<file path="src/rtl/afe_tx_streamer_if.sv">
// Bus bundle for the AFE TX streamer: L2 read port and AFE output port.
// The master modport is the streamer's view; slave is the L2/AFE side.
interface afe_tx_streamer_if #(
    parameter int L2_AWIDTH_NOAL = 12,
    parameter int AFE_DATA_WIDTH = 32
);
    logic                      l2_req_o;
    logic [L2_AWIDTH_NOAL-1:0] l2_addr_o;
    logic                      l2_gnt_i;
    logic                      l2_rvalid_i;
    logic [31:0]               l2_rdata_i;
    logic                      afe_valid_o;
    logic                      afe_ready_i;
    logic [AFE_DATA_WIDTH-1:0] afe_data_o;

    modport master (
        output l2_req_o, l2_addr_o,
        input  l2_gnt_i, l2_rvalid_i, l2_rdata_i,
        output afe_valid_o, afe_data_o,
        input  afe_ready_i
    );

    modport slave (
        input  l2_req_o, l2_addr_o,
        output l2_gnt_i, l2_rvalid_i, l2_rdata_i,
        input  afe_valid_o, afe_data_o,
        output afe_ready_i
    );
endinterface

</file>
<file path="src/rtl/afe_tx_streamer.sv">
// AFE TX streamer: reads a linear (optionally wrapping) L2 region word by
// word, buffers responses in a small FIFO and presents them to the AFE with
// the channel-ID field overwritten.
//
// state | meaning
// IDLE  | no transfer; start accepted only when no stale responses remain
// RUN   | issuing L2 reads while FIFO + outstanding has room
// DRAIN | all reads issued; waiting for responses and FIFO to empty
module afe_tx_streamer #(
    parameter int L2_AWIDTH_NOAL = 12,
    parameter int L2_TRANS_SIZE  = 16,
    parameter int AFE_DATA_WIDTH = 32,
    parameter int AFE_CHID_LSB   = 28,
    parameter int AFE_CHID_WIDTH = 4,
    parameter int FIFO_DEPTH     = 4
) (
    input  logic                      clk_i,
    input  logic                      rst_i,
    input  logic [L2_AWIDTH_NOAL-1:0] cfg_startaddr_i,
    input  logic [L2_TRANS_SIZE-1:0]  cfg_size_i,
    input  logic                      cfg_continuous_i,
    input  logic [AFE_CHID_WIDTH-1:0] cfg_chid_i,
    input  logic                      cfg_en_i,
    input  logic                      cfg_clr_i,
    output logic                      cfg_en_o,
    output logic [L2_TRANS_SIZE-1:0]  cfg_bytes_left_o,
    output logic                      event_o,
    afe_tx_streamer_if.master         bus
);

    localparam int CW = $clog2(FIFO_DEPTH + 1);
    localparam int PW = $clog2(FIFO_DEPTH);
    localparam logic [CW:0]               DEPTH_EXT = (CW + 1)'(FIFO_DEPTH);
    localparam logic [CW-1:0]             DEPTH_CNT = CW'(FIFO_DEPTH);
    localparam logic [CW-1:0]             CNT_ONE   = CW'(1);
    localparam logic [PW-1:0]             PTR_ONE   = PW'(1);
    localparam logic [L2_AWIDTH_NOAL-1:0] ADDR_STEP = L2_AWIDTH_NOAL'(4);
    localparam logic [L2_TRANS_SIZE-1:0]  WORD_B    = L2_TRANS_SIZE'(4);

    typedef enum logic [1:0] {
        S_IDLE  = 2'd0,
        S_RUN   = 2'd1,
        S_DRAIN = 2'd2
    } state_t;

    state_t                    r_state;
    logic [L2_AWIDTH_NOAL-1:0] r_addr;
    logic [L2_TRANS_SIZE-1:0]  r_bytes_left;
    logic [CW-1:0]             r_outstanding;
    logic [AFE_CHID_WIDTH-1:0] r_chid;
    logic                      r_event;

    logic [31:0]               r_mem [FIFO_DEPTH];
    logic [PW-1:0]             r_wptr;
    logic [PW-1:0]             r_rptr;
    logic [CW-1:0]             r_count;

    logic                      w_fifo_empty;
    logic                      w_fifo_full;
    logic [CW:0]               w_inflight;
    logic                      w_l2_req;
    logic                      w_grant;
    logic                      w_rsp;
    logic                      w_push;
    logic                      w_push_ok;
    logic                      w_pop;
    logic                      w_last;
    logic                      w_start;
    logic [AFE_DATA_WIDTH-1:0] w_afe_data;

    assign w_fifo_empty = (r_count == '0);
    assign w_fifo_full  = (r_count == DEPTH_CNT);
    // Buffered plus in-flight words never exceed the FIFO, so responses always fit.
    assign w_inflight   = {1'b0, r_count} + {1'b0, r_outstanding};
    assign w_l2_req     = (r_state == S_RUN) && (w_inflight < DEPTH_EXT);
    assign w_grant      = w_l2_req && bus.l2_gnt_i;
    // Responses with nothing outstanding (e.g. left over from before a reset) are ignored.
    assign w_rsp        = bus.l2_rvalid_i && (r_outstanding != '0);
    // In IDLE every remaining response belongs to an aborted transfer.
    assign w_push       = w_rsp && (r_state != S_IDLE) && !cfg_clr_i;
    assign w_pop        = !w_fifo_empty && bus.afe_ready_i;
    assign w_push_ok    = w_push && (!w_fifo_full || w_pop);
    assign w_last       = (r_bytes_left == WORD_B);
    assign w_start      = (r_state == S_IDLE) && cfg_en_i && !cfg_clr_i &&
                          (cfg_size_i != '0) && (r_outstanding == '0);

    // Output word is the FIFO head with the channel-ID field replaced.
    always_comb begin
        w_afe_data = '0;
        if (!w_fifo_empty) begin
            w_afe_data = r_mem[r_rptr];
            w_afe_data[AFE_CHID_LSB +: AFE_CHID_WIDTH] = r_chid;
        end
    end

    assign cfg_en_o         = (r_state != S_IDLE);
    assign cfg_bytes_left_o = r_bytes_left;
    assign event_o          = r_event;
    assign bus.l2_req_o     = w_l2_req;
    assign bus.l2_addr_o    = r_addr;
    assign bus.afe_valid_o  = !w_fifo_empty;
    assign bus.afe_data_o   = w_afe_data;

    // Transfer sequencing, address/byte counters and outstanding-read tracking.
    always_ff @(posedge clk_i) begin
        if (rst_i) begin
            r_state       <= S_IDLE;
            r_addr        <= '0;
            r_bytes_left  <= '0;
            r_outstanding <= '0;
            r_chid        <= '0;
            r_event       <= 1'b0;
        end else begin
            r_event <= 1'b0;
            // Aborted reads still return, so grants and responses are counted regardless of clear.
            case ({w_grant, w_rsp})
                2'b10:   r_outstanding <= r_outstanding + CNT_ONE;
                2'b01:   r_outstanding <= r_outstanding - CNT_ONE;
                default: r_outstanding <= r_outstanding;
            endcase
            if (cfg_clr_i) begin
                r_state      <= S_IDLE;
                r_bytes_left <= '0;
            end else begin
                case (r_state)
                    S_IDLE: begin
                        if (w_start) begin
                            r_state      <= S_RUN;
                            r_addr       <= cfg_startaddr_i;
                            r_bytes_left <= cfg_size_i;
                            r_chid       <= cfg_chid_i;
                        end
                    end
                    S_RUN: begin
                        if (w_grant) begin
                            if (w_last && cfg_continuous_i) begin
                                r_addr       <= cfg_startaddr_i;
                                r_bytes_left <= cfg_size_i;
                                r_event      <= 1'b1;
                            end else if (w_last) begin
                                r_addr       <= r_addr + ADDR_STEP;
                                r_bytes_left <= '0;
                                r_state      <= S_DRAIN;
                            end else begin
                                r_addr       <= r_addr + ADDR_STEP;
                                r_bytes_left <= r_bytes_left - WORD_B;
                            end
                        end
                    end
                    S_DRAIN: begin
                        if ((r_outstanding == '0) && w_fifo_empty && !bus.l2_rvalid_i) begin
                            r_state <= S_IDLE;
                            r_event <= 1'b1;
                        end
                    end
                    default: r_state <= S_IDLE;
                endcase
            end
        end
    end

    // FIFO pointers and occupancy; clear flushes everything at once.
    always_ff @(posedge clk_i) begin
        if (rst_i || cfg_clr_i) begin
            r_wptr  <= '0;
            r_rptr  <= '0;
            r_count <= '0;
        end else begin
            if (w_push_ok) r_wptr <= r_wptr + PTR_ONE;
            if (w_pop)     r_rptr <= r_rptr + PTR_ONE;
            case ({w_push_ok, w_pop})
                2'b10:   r_count <= r_count + CNT_ONE;
                2'b01:   r_count <= r_count - CNT_ONE;
                default: r_count <= r_count;
            endcase
        end
    end

    // FIFO storage; contents need no reset since the output is gated by occupancy.
    always_ff @(posedge clk_i) begin
        if (w_push_ok && !rst_i && !cfg_clr_i) begin
            r_mem[r_wptr] <= bus.l2_rdata_i;
        end
    end

    // A push into a full FIFO without a pop means the request throttling is broken.
    always_ff @(posedge clk_i) begin
        if (!rst_i && !cfg_clr_i) begin
            assert (!(w_push && w_fifo_full && !w_pop));
        end
    end

endmodule
</file>
<file path="src/flat_wrapper.sv">
// flat-port wrapper written by rule: the top's interface ports become plain ports
module afe_tx_streamer_flat 
#(
    parameter int L2_AWIDTH_NOAL = 12,
    parameter int L2_TRANS_SIZE  = 16,
    parameter int AFE_DATA_WIDTH = 32,
    parameter int AFE_CHID_LSB   = 28,
    parameter int AFE_CHID_WIDTH = 4,
    parameter int FIFO_DEPTH     = 4
)
  (clk_i, rst_i, cfg_startaddr_i, cfg_size_i, cfg_continuous_i, cfg_chid_i, cfg_en_i, cfg_clr_i, cfg_en_o, cfg_bytes_left_o, event_o, bus_l2_req_o, bus_l2_addr_o, bus_l2_gnt_i, bus_l2_rvalid_i, bus_l2_rdata_i, bus_afe_valid_o, bus_afe_data_o, bus_afe_ready_i);
  afe_tx_streamer_if #(.L2_AWIDTH_NOAL(L2_AWIDTH_NOAL), .AFE_DATA_WIDTH(AFE_DATA_WIDTH)) bus_i ();
  input  logic clk_i;
  input  logic rst_i;
  input  logic [L2_AWIDTH_NOAL-1:0] cfg_startaddr_i;
  input  logic [L2_TRANS_SIZE-1:0] cfg_size_i;
  input  logic cfg_continuous_i;
  input  logic [AFE_CHID_WIDTH-1:0] cfg_chid_i;
  input  logic cfg_en_i;
  input  logic cfg_clr_i;
  output logic cfg_en_o;
  output logic [L2_TRANS_SIZE-1:0] cfg_bytes_left_o;
  output logic event_o;
  output wire logic [$bits(bus_i.l2_req_o)-1:0] bus_l2_req_o;
  output wire logic [$bits(bus_i.l2_addr_o)-1:0] bus_l2_addr_o;
  input wire logic [$bits(bus_i.l2_gnt_i)-1:0] bus_l2_gnt_i;
  input wire logic [$bits(bus_i.l2_rvalid_i)-1:0] bus_l2_rvalid_i;
  input wire logic [$bits(bus_i.l2_rdata_i)-1:0] bus_l2_rdata_i;
  output wire logic [$bits(bus_i.afe_valid_o)-1:0] bus_afe_valid_o;
  output wire logic [$bits(bus_i.afe_data_o)-1:0] bus_afe_data_o;
  input wire logic [$bits(bus_i.afe_ready_i)-1:0] bus_afe_ready_i;
  assign bus_l2_req_o = bus_i.l2_req_o;
  assign bus_l2_addr_o = bus_i.l2_addr_o;
  assign bus_i.l2_gnt_i = bus_l2_gnt_i;
  assign bus_i.l2_rvalid_i = bus_l2_rvalid_i;
  assign bus_i.l2_rdata_i = bus_l2_rdata_i;
  assign bus_afe_valid_o = bus_i.afe_valid_o;
  assign bus_afe_data_o = bus_i.afe_data_o;
  assign bus_i.afe_ready_i = bus_afe_ready_i;
  afe_tx_streamer #(.L2_AWIDTH_NOAL(L2_AWIDTH_NOAL), .L2_TRANS_SIZE(L2_TRANS_SIZE), .AFE_DATA_WIDTH(AFE_DATA_WIDTH), .AFE_CHID_LSB(AFE_CHID_LSB), .AFE_CHID_WIDTH(AFE_CHID_WIDTH), .FIFO_DEPTH(FIFO_DEPTH)) u_core (.clk_i(clk_i), .rst_i(rst_i), .cfg_startaddr_i(cfg_startaddr_i), .cfg_size_i(cfg_size_i), .cfg_continuous_i(cfg_continuous_i), .cfg_chid_i(cfg_chid_i), .cfg_en_i(cfg_en_i), .cfg_clr_i(cfg_clr_i), .cfg_en_o(cfg_en_o), .cfg_bytes_left_o(cfg_bytes_left_o), .event_o(event_o), .bus(bus_i));
endmodule
</file>
<file path="config.mk">
export PLATFORM = ihp-sg13g2
export DESIGN_NAME = afe_tx_streamer_flat
export DESIGN_NICKNAME = d
export VERILOG_FILES = /design/src/rtl/afe_tx_streamer_if.sv /design/src/rtl/afe_tx_streamer.sv /design/src/flat_wrapper.sv
export SDC_FILE = /design/constraint.sdc
export NUM_CORES = 1
export LEC_CHECK = 0
export ABC_AREA = 1
export BUFFER_PORTS_ARGS = -buffer_cell sg13g2_buf_1
export CORE_MARGIN = 30
export CORE_UTILIZATION = 40
export DETAILED_ROUTE_END_ITERATION = 8
export PLACE_DENSITY_LB_ADDON = 0.1
export SLEW_MARGIN = 20
export SYNTH_ARGS = -nofsm -noshare
export SYNTH_HDL_FRONTEND = slang
export SYNTH_SLANG_ARGS = --single-unit
</file>
<file path="constraint.sdc">
create_clock -name clk_i -period 4 [get_ports clk_i]
set_clock_uncertainty 0.2 [all_clocks]
set_input_delay 0.2 -clock clk_i [delete_from_list [all_inputs] [get_ports clk_i]]
set_output_delay 0.2 -clock clk_i [all_outputs]
set_load 0.005 [all_outputs]
</file>
==> results.toml, run 1 <==
[status]
status = "finished, violations left"
violations = "max-fanout violations"

[pwr]
p_sw_share_pct = 17.18
internal_power_w = 0.003594
p_clk_share_pct = 39.4
leakage_nw = 1203
seqPwrFrac_pct = 52.8
power.net_switching_w = 0.0007458
vdd_drop_max_mv = 2.681
power_per_cell_area_nw_per_um2 = 220.9
power_frac_comb_pct = 7.7

[worst_setup_path]
r2r_setup_slack_ps = 1450
r2r-start = "u_core.cfg_bytes_left_o[10]$_SDFFE_PP0P_"
cp-start-kind = "flip-flop"
path_max_fanout = 8
endpoint_kind = "flip-flop"
criticalPathCategory = "flip-flop to flip-flop"
critPathArrivalTime_ps = 2600
reg2reg_depth = 12
r2r-end = "u_core.bus.l2_addr_o[10]$_SDFFE_PP0P_"
worst_ep_required_time_ps = 4050

[global_routing]
grt_pass1_wl_um = 49080
grt_max_degree = 17
grt_pass1_vias = 7738
grt.overflow.total = 0
track_usage_pct = 6.416
antenna_found_initial = 0

[floorplan]
core-area_um2 = 37380
fp.dieW_um = 254.5
nWellTaps = 0
dieArea_um2 = 64750
start_util_pct = 40.46
core.rowCount = 51
ios = 136
die_h_um = 254.5

[clock_tree]
ctsResizeCount = 0
clock-sinks = 159
cts_buffer_depth = 3
htreeDepth = 5
clkLatencyLatePin_ps = 370
cts_tree = "done"
cts_buffers = 49
clk_pin_slew_ps = 30
cts-root-buf = "buf_8"

[synthesis]
yosysTopAreaCellShare_pct = 51.50
synth_cell_type_count = 29
synthCells = 1007
syn_area_per_cell_um2 = 15.02
yosys_warnings = 1
ys_top_cells_by_area = "dfrbpq_1, o21ai_1, nand2_1, a21oi_1, nand2b_1"
yosysTopAreaCell = "dfrbpq_1"
syn-cell-area_um2 = 15120
yosysMostFrequentCell = "o21ai_1"
ys.flop_type = "dfrbpq_1"
ys_top_cells_by_count = "o21ai_1, dfrbpq_1, nand2_1"
ys_seq_area_share_pct = 51.50
synth_seq_cells = 159

[sta]
max_freq_ghz = 0.3914
fanout_violations = 1
slew_viol_final = 0
worstMarginPinSlew_ps = 360.3
rsz0062_at_grt = "no"
timing.setup.tns_ps = 0
hold_viol = 0
post-route-period-util_pct = 63.87
final-setup-viol-count = 0
max_slew_margin_pct = 85.63
finalWorstPathRequiredPeriod_ps = 2555

[routing]
metal2Wirelength_um = 16470
initialDrtViolationCount = 264
num_vias = 7313
drc_errors = 0
drt-vias-per-instance = 5.100
dr_wl_metal3_um = 14210
drt-total-wl_um = 30970
wl_metal4_um = 280
wire_per_inst_um = 21.59
ant_nets = 0
drtPass1Iterations = 4

[layout]
utilization_pct = 52.55
layout.nets = 1507
antenna_cells = 0
drive_gt1_share_pct = 4.533
synthToLayoutAreaGrowth_pct = 29.89

[place]
io_buffers = 131
gp_congestion = 0.5492
dpl.hpwl_um = 23460

[min_path]
hold_start = "cfg_en_i"
hold_path_depth = 6
min_to = "u_core.r_state[0]$_SDFFE_PP0P_"
hold_class = "input pin to flip-flop"

[run]
cap_violations = 0
## metal layers
metal / GRT usage (%) / vias up / share of wire (%)
Metal3: 10.87 / 57 / 46
Metal5: 0 / - / 0
Metal4: 0 / 0 / 0.90
Metal1: - / 4114 / -
Metal2: 15.23 / 3142 / 53
## repair_timing
| action | 4_1_cts | 5_1_grt |
|---|---|---|
| hold buffers | 73 | 0 |
| setup endpoints to repair | 0 | 0 |
| hold endpoints to repair | 150 | 0 |
| setup buffers | 0 | 0 |
## flip-flops by register name, indices dropped and copies added, names as in the netlist, named ones only
signal                   count
u_core.r_mem               112
u_core.cfg_bytes_left_o     16
u_core.bus.l2_addr_o        12
u_core.r_chid                4
u_core.r_count               3
u_core.r_outstanding         3
u_core.r_rptr                2
u_core.r_state               2
u_core.r_wptr                2
u_core.event_o               1
## metrics by stage
step	cell area (µm²)	cells	worst slack, ps	hold WS (ps)	total power (W)
after global routing	19650	1434	1255	60.61	0.004505
after floorplan	16270	1165	2602	64.61	0.002529
after CTS	19650	1434	1452	54.04	0.004374
final	19650	1434	1445	81.33	0.004341
after detailed placement	16940	1311	1853	78.39	0.002597
after global placement	16940	1311	1895	74.73	0.002593
## worst max path at each step
stage	start	endpoint	slack [ps]	cells past startpoint
after floorplan	u_core.r_outstanding[0]$_SDFFE_PP0P_	u_core.r_mem[0][10]$_DFFE_PP_	2600	12
after global placement	u_core.r_outstanding[0]$_SDFFE_PP0P_	u_core.r_mem[0][19]$_DFFE_PP_	1900	13
after detailed placement	u_core.r_outstanding[0]$_SDFFE_PP0P_	u_core.r_mem[0][21]$_DFFE_PP_	1850	13
after CTS	u_core.cfg_bytes_left_o[10]$_SDFFE_PP0P_	u_core.bus.l2_addr_o[10]$_SDFFE_PP0P_	1450	12
after global routing	u_core.cfg_bytes_left_o[10]$_SDFFE_PP0P_	u_core.bus.l2_addr_o[10]$_SDFFE_PP0P_	1260	12
final	u_core.cfg_bytes_left_o[10]$_SDFFE_PP0P_	u_core.bus.l2_addr_o[10]$_SDFFE_PP0P_	1450	12
## final cells by class
| cell class | count | area, µm² |
|---|---|---|
| sequential | 159 | 7789 |
| fill | 2213 | 17740 |
| clock inverter | 1 | 5.443 |
| clock buffer | 49 | 1504 |
| timing repair buffer | 284 | 2723 |
| multi-input combinational | 681 | 5904 |
| inverter | 101 | 566.1 |
| tie | 159 | 1154 |
## cells by family (layout without fill, tap and decap cells)
logic type,Yosys count,count (layout),synth area share (%)
AO/OA/AOI/OAI,294,294,17.84
XOR/XNOR,10,10,0.9597
buffers and inverters,166,435,9.417
flip-flops,159,159,51.50
other,1,159,0.04799
AND/OR/NAND/NOR,377,377,20.24
## power by group through the flow
| stage | clock network [W] | logic (W) | registers (W) |
|---|---|---|---|
| 2_1_floorplan | 0 | 0.000230 | 0.00230 |
| 3_3_place_gp | 0 | 0.000283 | 0.00231 |
| 3_5_place_dp | 0 | 0.000286 | 0.00231 |
| 4_1_cts | 0.00175 | 0.000332 | 0.00229 |
| 5_1_grt | 0.00183 | 0.000379 | 0.00230 |
| 6_report | 0.00171 | 0.000335 | 0.00229 |
## critical path: stages, from the launching register on
cell and delay, ps:
dfrbpq_1 220, nor2_1 100, nand2_1 110, nor2b_2 90, nand4_1 250, nand2_1 220
buf_1 230, nand3_1 110, dlygate4sd3_1 400, nand2_1 40, nor2_1 30, dlygate4sd3_1 380
nor2_1 50
## layout by cell type (no fill, tap or decap), drive strengths merged
cell and n:
nand3b 1, nand4 3, xor2 4, dlygate4sd3 73, inv 102, nand3 47
a21o 1, dfrbpq 159, nand2b 64, nor2b 12, a221oi 1, a21oi 105
nor3 22, a22oi 12, o21ai 175, tiehi 159, nand2 161, buf 260
and2 1, xnor2 6, nor2 66
(Power assumes the default switching activity.)
==> run 2, diff against run 1 <==
Settings changed: ABC_AREA 1 to 0.
Clock period 4 ns to 2.33 ns, I/O delays scaled along.
==> run 2 against run 1 <==
Effect of this change: the run still ends with max-fanout violations unresolved; flip-flop and latch count is the same; clock power grew 73%; die area shrank 1.8%; first-iteration DRC count grew 15%; routed wire length shrank 4.1%; critical path type unchanged; largest cell class unchanged.
==> results.toml, run 2 <==
[status]
status = "finished, violations left"
violations = "max-fanout violations"

[synthesis]
synth_xor_area_share_pct = 0.7862
synth_seq_cells = 159
ys_seq_area_share_pct = 52.73
syn-cell-area_um2 = 14770
syn_area_per_cell_um2 = 21.88
yosys_warnings = 1
ys_top_cells_by_area = "dfrbpq_1, mux2_1, mux4_1, o21ai_1, and2_1"
synth-simple-area-share_pct = 12.71
yosysMostFrequentCell = "dfrbpq_1"
ys.flop_type = "dfrbpq_1"
synth_compound_area_share_pct = 6.447
synthMuxAreaShare_pct = 21.72
synth_comb_area_leader = "multiplexers"
yosysTopAreaCell = "dfrbpq_1"
ys_top_cells_by_count = "dfrbpq_1, mux2_1, o21ai_1"
synth_cell_type_count = 37
yosysTopAreaCellShare_pct = 52.73
synthCells = 675

[worst_setup_path]
criticalPathCategory = "flip-flop to flip-flop"
critPathArrivalTime_ps = 2180
path_cells = "nor4_2 -> nand3_1 -> o21ai_1 -> buf_1 -> buf_2 -> and2_1 -> o21ai_1 -> dlygate4sd3_1 -> a21oi_1"
crit_family = "buffers and inverters"
critPathSlowestCell = "dlygate4sd3_1"
critPathMostFrequentCell = "o21ai_1"
endpoint_kind = "flip-flop"
critical_path_buf_inv_count = 3
path_max_fanout = 8
r2r-start = "u_core.cfg_bytes_left_o[9]$_SDFFE_PP0P_"
cp-start-kind = "flip-flop"
worst_ep_required_time_ps = 2370
slowest_delay_ps = 390
critPathLaunch = "u_core.cfg_bytes_left_o[9]$_SDFFE_PP0P_"

[routing]
num_vias = 6000
drt-total-wl_um = 29690
metal2Wirelength_um = 16000
wire_per_inst_um = 27.28
initialDrtViolationCount = 303
ant_nets = 0
drc_errors = 0
wl_metal4_um = 572
drtPass1Iterations = 4
drt-vias-per-instance = 5.515
dr_wl_metal3_um = 13120

[sta]
fanout_violations = 1
timing.setup.tns_ps = 0
max_slew_margin_pct = 84.85
hold_viol = 0
worstMarginPinSlew_ps = 379.9
max_freq_ghz = 0.4675
slew_viol_final = 0
final-setup-viol-count = 0
post-route-period-util_pct = 91.81
setup_ws_ps = 190.8
rsz0062_at_grt = "no"
finalWorstPathRequiredPeriod_ps = 2139

[floorplan]
die_h_um = 252.2
dieArea_um2 = 63590
nWellTaps = 0
start_util_pct = 40.81
core-area_um2 = 36200
core.rowCount = 50
fp.dieW_um = 252.2
ios = 136

[pwr]
vdd_drop_max_mv = 7.875
power_per_cell_area_nw_per_um2 = 374.6
leakage_nw = 1191
power_w = 0.007177

[layout]
layout_common_cells = "buf_1, dfrbpq_1, tiehi"
layout.nets = 1161
final_area_um2 = 19160
drive_gt1_share_pct = 5.974
antenna_cells = 0
fillers = 1961
synthToLayoutAreaGrowth_pct = 29.69
largest-register = "u_core.r_mem"
layout_commonest_cell = "buf_1"
largest_register_ffs = 112

[clock_tree]
clkLatencyLatePin_ps = 370
cts_buffer_depth = 3
cts-root-buf = "buf_8"
clock-sinks = 159
cts_tree = "done"
ctsResizeCount = 0
clk_pin_slew_ps = 30
cts_setup_buffers = 0
htreeDepth = 5
cts_buffers = 49

[place]
dpl.hpwl_um = 22450
placed_cell_area_um2 = 16540
io_buffers = 131
place_ws_ps = 376.2
gp_congestion = 0.5157

[global_routing]
antenna_found_initial = 0
grt_max_degree = 17
grt_pass1_vias = 6657
track_usage_pct = 6.196
grt.overflow.total = 0
grt_pass1_wl_um = 45830

[min_path]
hold_start = "cfg_en_i"
hold_class = "input pin to flip-flop"

[run]
cap_violations = 0
-- run 2: where the power goes --
| group | internal (W) | switching (W) |
|---|---|---|
| clock | 0.00204 | 0.000909 |
| sequential | 0.00381 | 0.0000379 |
| combinational | 0.000202 | 0.000185 |
-- run 2: cell families (layout without fill, tap and decap cells) --
logic type,count (synthesis),after routing
compound gates,100,100
xor+xnor,8,8
buf+inv,61,316
flops,159,159
mux,146,146
other cells,1,159
simple gates,200,200
-- run 2: metrics by stage --
step	hold slack, ps	utilization, %	instances
2_1_floorplan	25.82	-	833
3_3_place_gp	97.35	45.68	970
3_5_place_dp	98.81	45.68	970
4_1_cts	64.73	52.92	1088
5_1_grt	108.0	52.92	1088
6_report	66.32	52.92	1088
-- run 2: final cells by class --
class | instances | area, µm² | share of cell area (%)
clock buffers | 49 | 1504 | 7.852
inverters | 10 | 56.25 | 0.2936
tie cells | 159 | 1154 | 6.024
flip-flops and latches | 159 | 7789 | 40.66
multi-input cells | 454 | 6154 | 32.13
repair buffers | 256 | 2493 | 13.01
clock inverters | 1 | 5.443 | 0.02841
-- run 2: worst reg2reg max path, delay by kind of cell, from the launching register on --
kind,cells,stage delay [ps]
AO/OA/AOI/OAI,3,290
buffers and inverters,3,740
flip-flops,1,260
AND/OR/NAND/NOR,3,520
-- run 2: worst paths after layout --
check                                          endpoint  slack, ps  depth (start not counted)
setup / recovery  u_core.bus.l2_addr_o[11]$_SDFFE_PP0P_        190                          9
hold / removal           u_core.r_state[0]$_SDFFE_PP0P_         70                          5
setup reg to reg  u_core.bus.l2_addr_o[11]$_SDFFE_PP0P_        190                          9
hold reg to reg          u_core.r_state[0]$_SDFFE_PP0P_        110                          1
-- run 2: metal layers --
layer | part of all wire, % | vias to the layer above | track usage, %
Metal3 | 44 | 81 | 9.955
Metal2 | 54 | 2675 | 15.39
Metal4 | 1.9 | 0 | 0
Metal1 | - | 3244 | -
Metal5 | 0 | - | 0
-- run 2: what timing repair did --
| item | CTS | global route |
|---|---|---|
| hold buffers | 68 | 0 |
| hold endpoints to repair | 158 | 0 |
| endpoints found under the setup margin | 0 | 0 |
==> run 3, diff against run 2 <==
Settings changed: ABC_AREA 0 to 1.
==> run 3 against run 2 <==
Effect of this change: worst hold slack better by 18 ps; global-route usage is 0.26 points higher; largest power group unchanged; the run still ends with max-fanout violations unresolved; first-iteration DRC count is 11% higher; utilization is 0.32 points higher; sequential share of layout area is 1.5 points lower.
==> results.toml, run 3 (synthesis gave the netlist of run 1 again) <==
[floorplan]
nWellTaps = 0
ios = 136
die_h_um = 254.5
core-area_um2 = 37380
dieArea_um2 = 64750
core.rowCount = 51
start_util_pct = 40.46
fp.dieW_um = 254.5

[sta]
final-setup-viol-count = 0
worstMarginPinSlew_ps = 343.4
finalWorstPathRequiredPeriod_ps = 2210
slew_viol_final = 0
fanout_violations = 1
max_slew_margin_pct = 86.31
max_freq_ghz = 0.4525
hold_slack_ps = 84.26
hold_viol = 0
timing.setup.tns_ps = 0
post-route-period-util_pct = 94.84
rsz0062_at_grt = "no"

[layout]
layout_commonest_cell = "buf_1"
antenna_cells = 0
layout.nets = 1526
drive_gt1_share_pct = 5.162
largest_register_ffs = 112
largest-register = "u_core.r_mem"
synthToLayoutAreaGrowth_pct = 31.60
layout_common_cells = "buf_1, o21ai_1, dfrbpq_1, tiehi, nand2_1"

[worst_setup_path]
path_max_fanout = 6
reg2reg_depth = 10
cp-start-kind = "flip-flop"
worst_ep_required_time_ps = 2380
criticalPathCategory = "flip-flop to flip-flop"
endpoint_kind = "flip-flop"
critPathArrivalTime_ps = 2260

[clock_tree]
cts_buffers = 49
clock-sinks = 159
cts-root-buf = "buf_8"
clkLatencyLatePin_ps = 370
cts_buffer_depth = 3
htreeDepth = 5
cts_tree = "done"
clk_pin_slew_ps = 30

[pwr]
leakage_nw = 1198
power_per_cell_area_nw_per_um2 = 375.3
power_w = 0.007470
vdd_drop_max_mv = 10.25

[run]
cap_violations = 0

[global_routing]
grt_pass1_vias = 7841
grt.overflow.total = 0
antenna_found_initial = 0
track_usage_pct = 6.455
grt_max_degree = 17
grt_pass1_wl_um = 49500

[routing]
drt-total-wl_um = 31260
drt-vias-per-instance = 5.166
drtPass1Iterations = 4
num_vias = 7506
wire_per_inst_um = 21.52
ant_nets = 0
drc_errors = 0
initialDrtViolationCount = 336

[place]
gp_congestion = 0.5501
dpl.hpwl_um = 23720
io_buffers = 131

[min_path]
hold_path_depth = 2
hold_class = "flip-flop to flip-flop"

[status]
status = "finished, violations left"
violations = "max-fanout violations"
[run 3: path summary, 6_finish.rpt]
kind                                                 from  slack (ps)                                   end
setup / recovery  u_core.cfg_bytes_left_o[5]$_SDFFE_PP0P_         120  u_core.bus.l2_addr_o[8]$_SDFFE_PP0P_
hold / removal               u_core.r_mem[0][2]$_DFFE_PP_          80          u_core.r_mem[0][2]$_DFFE_PP_
setup reg to reg  u_core.cfg_bytes_left_o[5]$_SDFFE_PP0P_         120  u_core.bus.l2_addr_o[8]$_SDFFE_PP0P_
hold reg to reg              u_core.r_mem[0][2]$_DFFE_PP_          80          u_core.r_mem[0][2]$_DFFE_PP_
[run 3: layout make-up]
cell class | count | area [µm²]
Sequential cell | 159 | 7789
Fill cell | 2158 | 17480
Timing Repair Buffer | 303 | 2976
Multi-Input combinational cell | 681 | 5910
Inverter | 101 | 566.1
Tie cell | 159 | 1154
Clock inverter | 1 | 5.443
Clock buffer | 49 | 1504
[run 3: worst max-delay path, stage by stage (launching register included)]
cell,delay [ps]
dfrbpq_1,210
nand2b_1,150
nor2_1,130
nand2_1,80
nor2_1,150
a21oi_2,170
nor2b_1,80
a21oi_1,50
dlygate4sd3_1,410
a21oi_1,70
dlygate4sd3_1,370
[run 3: routing by layer]
layer	global-route usage (%)	wire (µm)	vias to the layer above
Metal2	15.30	16480	3261
Metal1	-	-	4170
Metal5	0	0	-
Metal3	10.90	14420	75
Metal4	0.05305	361	0
[run 3: what timing repair did]
action	4_1_cts	5_1_grt
setup endpoints to repair	0	1
setup buffers	0	0
gates resized for setup	0	1
hold buffers	82	0
hold endpoints to repair	158	0
[run 3: stage by stage]
stage	instance area [µm²]	std cells	util, %	worst slack [ps]
after floorplan	16270	1165	-	932.4
after global placement	17040	1320	45.59	439.2
after detailed placement	17050	1321	45.61	373.8
after CTS	19900	1453	53.23	85.29
after global routing	19900	1453	53.24	0.002887
final	19900	1453	53.24	120.2
[run 3: power by group]
| group | total, W | switching, W | internal (W) |
|---|---|---|---|
| combinational | 0.000590 | 0.000318 | 0.000272 |
| clock | 0.00294 | 0.000908 | 0.00204 |
| sequential | 0.00394 | 0.0000597 | 0.00388 |
| total | 0.00747 | 0.00129 | 0.00618 |
